--- src/rtl/seq_monitor.sv ---
// seq_monitor: lock/flywheel checker for the 3-bit even/odd sequence counter
// stream 2,4,6,0,1,3,5,7 (repeating). Counts mismatches while locked and
// completed periods (matched 7->2 transitions while locked).
module seq_monitor #(
  parameter int unsigned LOCK_CNT = 4,
  parameter int unsigned MISS_MAX = 2,
  parameter int unsigned ERR_W    = 8,
  parameter int unsigned PER_W    = 8
) (
  input  logic             clk,
  input  logic             rst,
  input  logic [2:0]       d,
  input  logic             in_valid,
  input  logic             err_clr,
  output logic             locked,
  output logic             err_pulse,
  output logic [ERR_W-1:0] err_cnt,
  output logic [PER_W-1:0] period_cnt,
  output logic [2:0]       expected
);

  localparam logic [1:0] ST_IDLE   = 2'd0;
  localparam logic [1:0] ST_HUNT   = 2'd1;
  localparam logic [1:0] ST_LOCKED = 2'd2;

  localparam int unsigned MR_W = $clog2(LOCK_CNT + 1);
  localparam int unsigned MS_W = $clog2(MISS_MAX + 1);
  localparam logic [MR_W-1:0] LOCK_VAL = MR_W'(LOCK_CNT);
  localparam logic [MS_W-1:0] MISS_VAL = MS_W'(MISS_MAX);

  // Successor of a code in the counter's cycle; total over all 8 codes.
  function automatic logic [2:0] succ(input logic [2:0] x);
    logic [2:0] s;
    case (x)
      3'd2:    s = 3'd4;
      3'd4:    s = 3'd6;
      3'd6:    s = 3'd0;
      3'd0:    s = 3'd1;
      3'd1:    s = 3'd3;
      3'd3:    s = 3'd5;
      3'd5:    s = 3'd7;
      default: s = 3'd2;
    endcase
    return s;
  endfunction

  logic [1:0]       state_q, state_d;
  logic [2:0]       prev_q, prev_d;
  logic [MR_W-1:0]  match_q, match_d, match_inc;
  logic [MS_W-1:0]  miss_q, miss_d, miss_inc;
  logic [ERR_W-1:0] err_q, err_d;
  logic [PER_W-1:0] per_q, per_d;
  logic             pulse_q, pulse_d;
  logic             locked_q;
  logic [2:0]       expected_q;
  logic             hit;

  assign hit       = (d == succ(prev_q));
  assign match_inc = match_q + MR_W'(1);
  assign miss_inc  = miss_q + MS_W'(1);

  // Next-state: seed in IDLE, count matches in HUNT, flywheel/count errors in LOCKED.
  always_comb begin
    state_d = state_q;
    prev_d  = prev_q;
    match_d = match_q;
    miss_d  = miss_q;
    err_d   = err_q;
    per_d   = per_q;
    pulse_d = 1'b0;
    if (in_valid) begin
      case (state_q)
        ST_IDLE: begin
          prev_d  = d;
          match_d = '0;
          state_d = ST_HUNT;
        end
        ST_HUNT: begin
          prev_d = d;
          if (hit) begin
            if (match_inc == LOCK_VAL) begin
              state_d = ST_LOCKED;
              match_d = '0;
              miss_d  = '0;
            end else begin
              match_d = match_inc;
            end
          end else begin
            match_d = '0;
          end
        end
        ST_LOCKED: begin
          if (hit) begin
            prev_d = d;
            miss_d = '0;
            if (prev_q == 3'd7) per_d = per_q + PER_W'(1);
          end else begin
            pulse_d = 1'b1;
            if (err_q != '1) err_d = err_q + ERR_W'(1);
            if (miss_inc == MISS_VAL) begin
              prev_d  = d;
              match_d = '0;
              miss_d  = '0;
              state_d = ST_HUNT;
            end else begin
              miss_d = miss_inc;
              prev_d = succ(prev_q);
            end
          end
        end
        default: state_d = ST_IDLE;
      endcase
    end
    if (err_clr) err_d = '0;
  end

  // State and registered outputs; outputs derive from the next state so the
  // effect of a sample is visible right after the edge that accepts it.
  always_ff @(posedge clk) begin
    if (!rst) begin
      state_q    <= ST_IDLE;
      prev_q     <= '0;
      match_q    <= '0;
      miss_q     <= '0;
      err_q      <= '0;
      per_q      <= '0;
      pulse_q    <= 1'b0;
      locked_q   <= 1'b0;
      expected_q <= '0;
    end else begin
      state_q    <= state_d;
      prev_q     <= prev_d;
      match_q    <= match_d;
      miss_q     <= miss_d;
      err_q      <= err_d;
      per_q      <= per_d;
      pulse_q    <= pulse_d;
      locked_q   <= (state_d == ST_LOCKED);
      expected_q <= (state_d == ST_IDLE) ? 3'd0 : succ(prev_d);
    end
  end

  assign locked     = locked_q;
  assign err_pulse  = pulse_q;
  assign err_cnt    = err_q;
  assign period_cnt = per_q;
  assign expected   = expected_q;

endmodule
--- config.mk ---
export PLATFORM = asap7
export DESIGN_NAME = seq_monitor
export DESIGN_NICKNAME = d
export VERILOG_FILES = /design/src/rtl/seq_monitor.sv
export SDC_FILE = /design/constraint.sdc
export NUM_CORES = 1
export LEC_CHECK = 0
export ABC_AREA = 1
export BUFFER_PORTS_ARGS = -buffer_cell BUFx3_ASAP7_75t_R
export CORE_AREA = 1 1 9.7 11.6
export CORNER = WC
export DETAILED_ROUTE_END_ITERATION = 8
export DIE_AREA = 0 0 10.7 12.6
export PLACE_DENSITY_LB_ADDON = 0.25
export SYNTH_ARGS = -nofsm -noshare
export SYNTH_HDL_FRONTEND = slang
export SYNTH_SLANG_ARGS = --single-unit
--- constraint.sdc ---
# times in ps, capacitances in fF
create_clock -name clk -period 400 [get_ports clk]
set_input_delay 20 -clock clk [delete_from_list [all_inputs] [get_ports clk]]
set_output_delay 20 -clock clk [all_outputs]
set_load 5 [all_outputs]
* After elaboration in Yosys (flattened, before gate mapping) *
Index checks and enable logic that the tools add are counted.

word-level totals
  bits in registers = 31
  output and inout port bits = 21

operators by class
  add/subtract/negate cells = 4
  equal/unequal tests = 24
  multiplexer cells = 23
  bitwise gates (word level) = 2
  reduce and logical (&&, ||, !) cells = 14

operators by type and width
  operator                                                          number
  3-bit one-hot mux with 7 select lines                             2
  3-bit == test (second input constant)                             8
  3-bit two-way mux                                                 7
  2-bit two-way mux                                                 9
  8-bit by 1-bit adder with 8-bit output (second input constant)    2
  4-bit AND reduction                                               4
  3-bit by 2-bit == test with 1-bit output (second input constant)  4
  3-bit one-hot mux with 3 select lines                             1
  2-bit != test (second input constant)                             4
  8-bit != test (second input constant)                             1
  2-bit == test (second input constant)                             3
  3-bit by 1-bit == test with 1-bit output (second input constant)  2
  3-bit logical NOT                                                 2
  2-bit one-hot mux with 3 select lines                             1
  3-bit one-hot mux with 2 select lines                             1
  2-bit OR reduction                                                3
  2-bit logical NOT                                                 2
  2-bit one-hot mux with 2 select lines                             1
  3-bit by 1-bit adder with 3-bit output (second input constant)    1
  3-bit == test                                                     1
  3-bit AND reduction                                               1
  3-bit nonzero test                                                1
  2-bit by 1-bit adder with 2-bit output (second input constant)    1
  2-bit by 1-bit == test with 1-bit output (second input constant)  1
  3 further kinds                                                   4

* Logic depth before layout (Yosys ltp) *
Gate-level depths: netlist of run 1.

  depth after elaboration = 8
  depth in mapped cells = 10

* Worst setup path after synthesis of run 1 *
No wires, ideal clock.

  kind = reg-to-reg
  start point = register prev_q[1]
  end point = register err_q[1], in the netlist err_cnt[1]
  data arrival time = 404.3 ps
  data required time = 370.7 ps
  setup slack = -33.6 ps
  stages on the path, launching flop included = 9
  buffers on the path = 1
  clock period less this slack = 433.6 ps
  cells stage by stage = DFFHQNx1 XOR2x2 XNOR2x1 OAI21x1 OA21x2 AND2x4 BUFx12f AO21x1 NOR2x2

between the ends
  word-level cells in the longest chain between the ends = 5

RTL lines
  item                                         line  text
  start, declared                              48    logic [2:0] prev_q, prev_d;
  start signal, assigned                       132   prev_q <= prev_d;
  3-bit == test, or another cell as far along  34    case (x)
  3-bit one-hot mux with 7 select lines (*)    34
  3-bit == test (*)                            58    assign hit = (d == succ(prev_q));
  1-bit inverter (no source line) (*)          n/a
  4-bit AND reduction (no source line) (*)     n/a
  end signal, assigned                         135   err_q <= err_d;
  end, declared                                51    logic [ERR_W-1:0] err_q, err_d;

Every way passes the cells marked *; elsewhere a longest branch is shown, timed or not.
A chain may end at the register's enable or synchronous reset.

* Worst setup path after layout of run 1 *
  start point = register prev_q[2]
  end point = register per_q[4], in the netlist period_cnt[4]

between the ends
  word-level cells in the longest chain between the ends = 4

RTL lines
  item                                         line  text
  3-bit == test, or another cell as far along  34
  3-bit one-hot mux with 7 select lines        34
  3-bit == test                                58
  4-bit AND reduction (no source line) (*)     n/a
  end signal, assigned                         136   per_q <= per_d;
  end, declared                                52    logic [PER_W-1:0] per_q, per_d;

Marks and branches as above.

==> metrics, run 1 <==
status=complete, but fails checks; failing checks=setup timing; register area share after synthesis=34.3%; Peak Freq=2270 MHz; synthesized area=26.3 um2; DRT Wirelength=440 um; CTS sink cnt=31; post-DP HPWL=360 um; Worst-path clk slew=47 ps; CP Max Fanout=5; post-synthesis register bit count=31; Setup TNS=-807 ps; drc violations=0; Via density=5.05; number of CTS-inserted buffers=5; Synth cell types=28; sequential power share=49.2%; CTS root buf=BUFx2; Setup crit end kind=flip-flop; switch share=28.9%; Leak=0.487 uW; switching power=44.7 uW; initial core utilization=29.7%; Chip Width=10.7 um; Iter 0 DRT Violations=22; RSZ-0062 raised after global routing=true; GPL Wtd Cong=0.499; endpoints failing setup=27; global-route wire length before repair=765 um; Routed M2 length=180 um; gr usage total=4.31%; WL/cell=1.20 um; most common cell after layout, fill and taps aside=INVx1; Syn. warnings=1; Post-DRT Antenna Nets=0; area of the core=88.6 um2; Syn Nets=228; Post-Syn Area per Cell=0.119 um2; kind of critical path=reg -> reg; Slew HR=64.6%; Pwr Total=154 uW; die height=12.6 um; Worst VDD drop=0.00127 V; Period minus WS final=440 ps; setup ws final=-40.0 ps; area grow syn2layout=31.2%; Die ar.=135 um2; H-tree depth=2; # IOs=28; detailed-routed wire length on M3=211 um; most frequent cells in the layout=INVx1, BUFx2, BUFx3, DFFHQNx1, NOR2x1; final hold violation count=0; vias in the first global route=1842; PwrDens=4470 mW/mm2; row cnt=38; Hold Crit Class=in -> reg; count of final max-slew check failures=0; Clock Latency Late Sink=76 ps; fin crit share=110%; slew of the pin with the lowest slew margin=113 ps; clock power share=28.1%; n_diodes=0; CTS tree=done; Syn Inst Count=221; Setup Skew=6.72 ps; Worst R2R Setup Slack=-40 ps; GRT overflow=0; PortBufs=27; clk buf depth=2; Startpoint Class=flip-flop; Pre-Repair DR Iteration Count=2; Max Cap Violations=0; Cell Int Power=109 uW; NumNets Final=296; total number of vias=1849; M4 WL=36 um; part of the power in combinational logic=22.7%; Worst Path Arrival=515 ps; WP data required=475 ps; share of cells above drive strength 1=40.3%; largest net degree at the start of global routing=14
-- per-layer routing --
layer	GRT usage (%)	part of all wire, %
M4	2.17	8.2
M3	8.53	48
M6	0	0
M7	0	0
M2	9.07	41
M5	1.30	2.7
-- registers in the layout (all words and copies together), names as in the netlist --
signal,count
err_cnt,8
period_cnt,8
expected,3
match_q,3
prev_q,3
miss_q,2
state_q,2
err_pulse,1
locked,1
-- power by group through the flow --
| stage | logic (uW) | registers [uW] | clock network, uW |
|---|---|---|---|
| after global placement | 34.2 | 79.1 | 0 |
| after floorplan | 24.6 | 79.2 | 0 |
| after CTS | 35.3 | 76.0 | 44.4 |
| after detailed placement | 34.1 | 79.1 | 0 |
| final | 35.1 | 76.0 | 43.3 |
| after global routing | 37.0 | 76.1 | 46.8 |
-- stage by stage --
step                      setup WS, ps  util [%]  std cells  area, um2  hold slack (ps)
after global placement           -32.0      37.3        352       33.0             64.0
after floorplan                  -33.6         -        221       26.5             24.2
after global routing             -52.4      38.9        366       34.5             8.09
after detailed placement         -37.4      37.3        352       33.0             63.9
final                            -40.0      38.9        366       34.5             12.3
after CTS                        -40.3      38.7        366       34.3             10.8
-- cell families after synthesis --
kind of cell               count (synthesis)  share of synthesized area, %
adders and majority gates                  3                          1.50
DFF                                       31                          34.3
AOI/OAI and AO/OA                         50                          20.6
buffers and inverters                     52                          10.4
xor gates and xnor gates                  10                          6.26
and+or+nand+nor                           75                          26.9
-- path summary, 6_finish.rpt --
| kind | start | end | cells after the start |
|---|---|---|---|
| max | prev_q[2]$_SDFF_PN0_ | period_cnt[4]$_SDFFE_PN0P_ | 10 |
| min | rst | period_cnt[3]$_SDFFE_PN0P_ | 4 |
| max reg2reg | prev_q[2]$_SDFF_PN0_ | period_cnt[4]$_SDFFE_PN0P_ | 10 |
| min reg2reg | miss_q[1]$_SDFFE_PN0P_ | miss_q[1]$_SDFFE_PN0P_ | 1 |
-- worst max-delay path: stages, from the launching register on --
cell and delay (ps):
DFFHQNx1 119, BUFx3 44, OAI21x1 15, AOI21x1 26, NOR2x1 25, NOR2x1 31, AND3x2 60, BUFx3 38
NOR2x1 16, AO21x1 36, AND2x2 29
-- synth_stat cells (all sizes together) --
library cell  number  area, um2
AND2              15       1.37
AND3               9      0.802
AND4               1      0.102
AO21              18       1.57
AOI21             16       1.87
AOI22              2      0.292
AOI221             1      0.204
BUF                4      0.554
DFFHQN            31       9.04
INV               48       2.17
MAJ                3      0.394
NAND2             10      0.875
NAND3              1      0.160
NOR2              36       3.50
OA21               4      0.408
OAI21              8      0.933
OAI22              1      0.146
OR3                2      0.175
OR4                1      0.102
XNOR2              2      0.350
XOR2               8       1.30
-- final cells by class --
type	count	area, um2
Timing Repair Buffer	64	5.44
Fill cell	474	54.1
Tap cell	76	2.22
Multi-Input combinational cell	139	15.0
Sequential cell	31	9.04
Inverter	48	2.17
Clock buffer	8	0.671
-- timing repair --
action | CTS | global route
endpoints found under the setup margin | 27 | 27
pin swaps | 25 | 3
hold endpoints to repair | 13 | 0
setup buffers | 2 | 0
resized for setup | 6 | 3
gates cloned | 1 | 0
hold buffers | 3 | 0
No activity file was read; power rests on OpenSTA's default activity.
==> inputs of run 2 (changes only) <==
CORE_AREA = 1 1 10.5 10.7   (was 1 1 9.7 11.6)
DIE_AREA = 0 0 11.5 11.7   (was 0 0 10.7 12.6)
==> run 2 against run 1 <==
Effect of this change: the run still ends with setup timing unresolved; non-clock buffer count did not move; worst setup slack improved by 1.9 ps; hold slack got worse by 3.5 ps; critical path type unchanged; critical endpoint unchanged; largest power group unchanged.
==> metrics, run 2 (same netlist as run 1, synthesis figures left out) <==
CP cell instances=XOR2x2, XOR2x1, NOR2x1, AND3x2, BUFx6f, NOR2x1, AO21x1, AND2x2; Setup crit end kind=flip-flop; kind of critical path=reg -> reg; Period minus WS final=438 ps; slew of the pin with the lowest slew margin=108 ps; dpl ws=-37.6 ps; initial core utilization=29.5%; DRT Wirelength=454 um; WP data required=480 ps; Clock Latency Late Sink=78 ps; CP Max Fanout=8; total number of vias=1883; crit-path max cell delay=116 ps; Post-DRT Antenna Nets=0; PwrDens=4710 mW/mm2; most common cell after layout, fill and taps aside=INVx1; Worst path slowest cell=DFFHQNx1; count of final max-slew check failures=0; final hold violation count=0; gr usage total=4.38%; final std cells w/o fill=359; H-tree depth=2; fin crit share=110%; most frequent cells in the layout=INVx1, BUFx2, BUFx3, DFFHQNx1, NOR2x1; Post-Place Cells=346; Die ar.=135 um2; CTS tree=done; setup ws final=-38.1 ps; vias in the first global route=1826; GRT overflow=0; Max Cap Violations=0; row cnt=35; n_diodes=0; Pre-Repair DR Iteration Count=3; CTS sink cnt=31; area of the core=89.3 um2; failing checks=setup timing; # IOs=28; status=complete, but fails checks; Worst VDD drop=0.00101 V; Startpoint Class=flip-flop; Chip Width=11.5 um; clk buf depth=2; Routed M2 length=200 um; share of cells above drive strength 1=39.8%; area grow syn2layout=29.0%; detailed-routed wire length on M3=210 um; WL/cell=1.26 um; drc violations=0; Iter 0 DRT Violations=38; RSZ-0062 raised after global routing=true; endpoints failing setup=27; NumNets Final=295; PortBufs=27; post-DP HPWL=363 um; die height=11.7 um; Worst R2R Setup Slack=-38 ps; Slew HR=66.3%; Crit path top cell by count=NOR2x1; number of CTS-inserted buffers=5; Leak=0.471 uW; global-route wire length before repair=768 um; Hold Crit Class=in -> reg; Via density=5.25; Peak Freq=2280 MHz; GPL Wtd Cong=0.502; Setup Skew=7.23 ps; Worst Path Arrival=519 ps; M4 WL=32 um; CTS root buf=BUFx2; Worst-path clk slew=49 ps; largest net degree at the start of global routing=13
==> run 2: worst paths after layout <==
path	depth (start not counted)	startpoint	endpoint
worst min-delay path	3	rst	prev_q[0]$_SDFF_PN0_
worst max register to register	8	prev_q[2]$_SDFF_PN0_	period_cnt[4]$_SDFFE_PN0P_
worst min register to register	1	miss_q[1]$_SDFFE_PN0P_	miss_q[1]$_SDFFE_PN0P_
worst max-delay path	8	prev_q[2]$_SDFF_PN0_	period_cnt[4]$_SDFFE_PN0P_
==> run 2: critical path: cells and delay by family, from the launching register on <==
family | cells | cell delay (ps)
flip-flops | 1 | 116
AND/OR/NAND/NOR | 4 | 139
AO/OA/AOI/OAI | 1 | 36
XOR/XNOR | 2 | 110
buffers and inverters | 1 | 37
==> run 2: through the flow <==
stage	util [%]	total power, uW	TNS (ps)	cell area (um2)	hold WS [ps]
floorplan	-	104	-440	26.5	24.2
global placement	36.7	113	-559	32.8	68.2
detailed placement	36.7	113	-637	32.8	68.3
CTS	38.0	161	-871	33.9	10.5
global route	38.0	165	-1227	33.9	8.65
finish	38.0	160	-750	33.9	8.86
==> run 2: timing repair <==
item,CTS,global route
setup buffers,3,0
hold endpoints to repair,1,0
pin swaps,12,3
resized for setup,1,1
endpoints found under the setup margin,27,27
hold buffers,2,0
==> run 2: final cells by class <==
type	instances	area, um2
fill	490	55.4
tap	70	2.04
timing repair buffer	64	5.21
clock buffer	7	0.685
multi-input combinational	138	14.7
sequential	31	9.04
clock inverter	1	0.0729
inverter	48	2.17
==> run 2: layer usage <==
layer  part of all wire [%]  GRT usage (%)  vias up
M4                      7.0           2.03       16
M1                        -              -      815
M7                        0              0        -
M5                      2.2           1.08        0
M2                       44           9.67      994
M3                       46           8.60       58
M6                        0              0        0
==> run 2: power breakdown <==
group	internal (uW)	leakage, uW	switching [uW]
Combinational	15.2	0.379	18.7
Sequential	74.4	0.0801	1.44
Clock	22.6	0.0119	27.1
==> inputs of run 3 (changes only) <==
--- a/config.mk
+++ b/config.mk
@@ -8,8 +8,8 @@
 export ABC_AREA = 1
 export BUFFER_PORTS_ARGS = -buffer_cell BUFx3_ASAP7_75t_R
-export CORE_AREA = 1 1 10.5 10.7
+export CORE_AREA = 1 1 8.3 8.5
 export CORNER = WC
 export DETAILED_ROUTE_END_ITERATION = 8
-export DIE_AREA = 0 0 11.5 11.7
+export DIE_AREA = 0 0 9.3 9.5
 export PLACE_DENSITY_LB_ADDON = 0.25
 export SYNTH_ARGS = -nofsm -noshare
==> constraint.sdc (replaced) <==
# times in ps, capacitances in fF
create_clock -name clk -period 400 [get_ports clk]
set_input_delay 20 -clock clk [delete_from_list [all_inputs] [get_ports clk]]
set_output_delay 20 -clock clk [all_outputs]
set_load 0.5 [all_outputs]
==> run 3 against run 2 <==
Effect of this change: the run still ends with setup timing unresolved; non-clock buffer count up 2; highest routed layer unchanged; register-to-register slack about the same; worst setup slack improved by 0.63 ps; critical path type unchanged; utilization increased by 27 points; clock power decreased by 4%; flip-flop and latch count did not move; via count fell by 2.8%; critical endpoint is now period_cnt[7]$_SDFFE_PN0P_; combinational power decreased by 1%; power is 1.4% lower; sequential share of layout area fell by 0.33 points.
==> metrics, run 3 (same netlist as run 1, synthesis figures left out) <==
PwrDens=4590 mW/mm2; row cnt=27; area of the core=52.8 um2; # IOs=28; Pre-Repair DR Iteration Count=3; Worst VDD drop=0.00122 V; gr busiest metal=M3; drc violations=0; Setup Skew=8.09 ps; DRT Wirelength=423 um; Period minus WS final=437 ps; most common cell after layout, fill and taps aside=INVx1; fin crit share=109%; endpoints failing setup=27; Hold Crit Class=in -> reg; Clock Latency Late Sink=77 ps; Slew HR=65.5%; Post-DRT Antenna Nets=0; PortBufs=27; final hold violation count=0; CTS sink cnt=31; clk buf depth=2; count of final max-slew check failures=0; largest net degree at the start of global routing=14; Worst-path clk slew=48 ps; CTS tree=done; gr usage total=6.34%; initial core utilization=49.9%; n_diodes=0; GRT M4 Usage=2.99%; post-DP HPWL=336 um; GRT overflow=0; Max Cap Violations=0; number of CTS-inserted buffers=5; vias in the first global route=1776; die height=9.50 um; GPL Wtd Cong=0.505; Die ar.=88.4 um2; Startpoint Class=flip-flop; status=complete, but fails checks; failing checks=setup timing; WL/cell=1.22 um; global routing usage on M3=13.3%; Setup crit end kind=flip-flop; Fillers=308; Iter 0 DRT Violations=23; Leak=0.501 uW; Worst Path Arrival=493 ps; share of cells above drive strength 1=41.4%; H-tree depth=2; Chip Width=9.30 um; total number of vias=1831; kind of critical path=reg -> reg; WP data required=456 ps; final std cells w/o fill=346; worst hold slack=10.8 ps; most frequent cells in the layout=INVx1, BUFx3, BUFx2, DFFHQNx1, NOR2x1; setup ws final=-37.5 ps; grt M2 use=12.2%; slew of the pin with the lowest slew margin=110 ps; RSZ-0062 raised after global routing=true; post-layout util=65.1%; CP Max Fanout=8; NumNets Final=298; Peak Freq=2290 MHz; global-route wire length before repair=718 um; Via density=5.29; area grow syn2layout=30.6%; CTS root buf=BUFx2; Post-Place Cells=325
-- run 3: cell count changes in the layout (fill, tap and decap cells not counted) --
cell	change
AND2x2	-1
AND2x4	+2
AND3x2	-1
AND3x4	+1
BUFx12f	+1
BUFx2	-4
BUFx3	+5
NAND2x1	-1
NAND2x2	+1
NOR2x1	-2
NOR2x2	+2
-- run 3: area by class of cell --
cell class / count / area, um2 / area share [%]
clock buffers: 7 / 0.685 / 1.99
clock inverters: 1 / 0.0729 / 0.212
inverters: 48 / 2.17 / 6.32
multi-input cells: 139 / 15.2 / 44.3
flip-flops and latches: 31 / 9.04 / 26.3
well taps: 54 / 1.57 / 4.58
repair buffers: 66 / 5.61 / 16.3
-- run 3: path summary, 6_finish.rpt --
| check | slack (ps) | depth (start not counted) | to | start |
|---|---|---|---|---|
| setup / recovery | -37 | 8 | period_cnt[7]$_SDFFE_PN0P_ | prev_q[2]$_SDFF_PN0_ |
| hold / removal | 11 | 4 | state_q[1]$_SDFF_PN0_ | in_valid |
| setup reg to reg | -37 | 8 | period_cnt[7]$_SDFFE_PN0P_ | prev_q[2]$_SDFF_PN0_ |
| hold reg to reg | 79 | 1 | miss_q[1]$_SDFFE_PN0P_ | miss_q[1]$_SDFFE_PN0P_ |
-- run 3: through the flow --
stage | total power [uW] | worst slack (ps) | area, um2 | TNS, ps
6_report | 158 | -37.5 | 34.4 | -661
5_1_grt | 162 | -50.5 | 34.4 | -1045
4_1_cts | 157 | -36.4 | 33.3 | -608
3_5_place_dp | 110 | -36.1 | 31.9 | -580
3_3_place_gp | 110 | -31.8 | 31.9 | -471
2_1_floorplan | 102 | -33.4 | 26.5 | -434
-- run 3: power by group --
group / switching [uW] / internal (uW) / total, uW / leakage (uW)
clock: 25.3 / 22.5 / 47.8 / 0.0119
sequential: 1.42 / 74.5 / 76.0 / 0.0801
combinational: 17.5 / 16.0 / 33.9 / 0.409
-- run 3: timing repair --
item / CTS / global route
pin swaps: 12 / 15
endpoints found under the hold margin: 13 / 10
hold buffers: 4 / 1
resized for setup: 5 / 9
setup buffers: 2 / 6
setup endpoints to repair: 27 / 27
gates cloned: 1 / 0
-- run 3: layer usage --
layer	wire length, um	up-vias	share of wire [%]
M2	172	940	41
M4	30	17	7.1
M7	0	-	0
M5	12	0	2.8
M3	209	53	49
M1	-	821	-
M6	0	0	0
-- run 3: worst max-delay path: stages (launching register included) --
cell and delay [ps]:
DFFHQNx1 116, XOR2x2 75, XOR2x1 42, NOR2x2 29, AND3x4 53, BUFx12f 32, NOR2x1 14, AO21x1 25
AND2x2 29
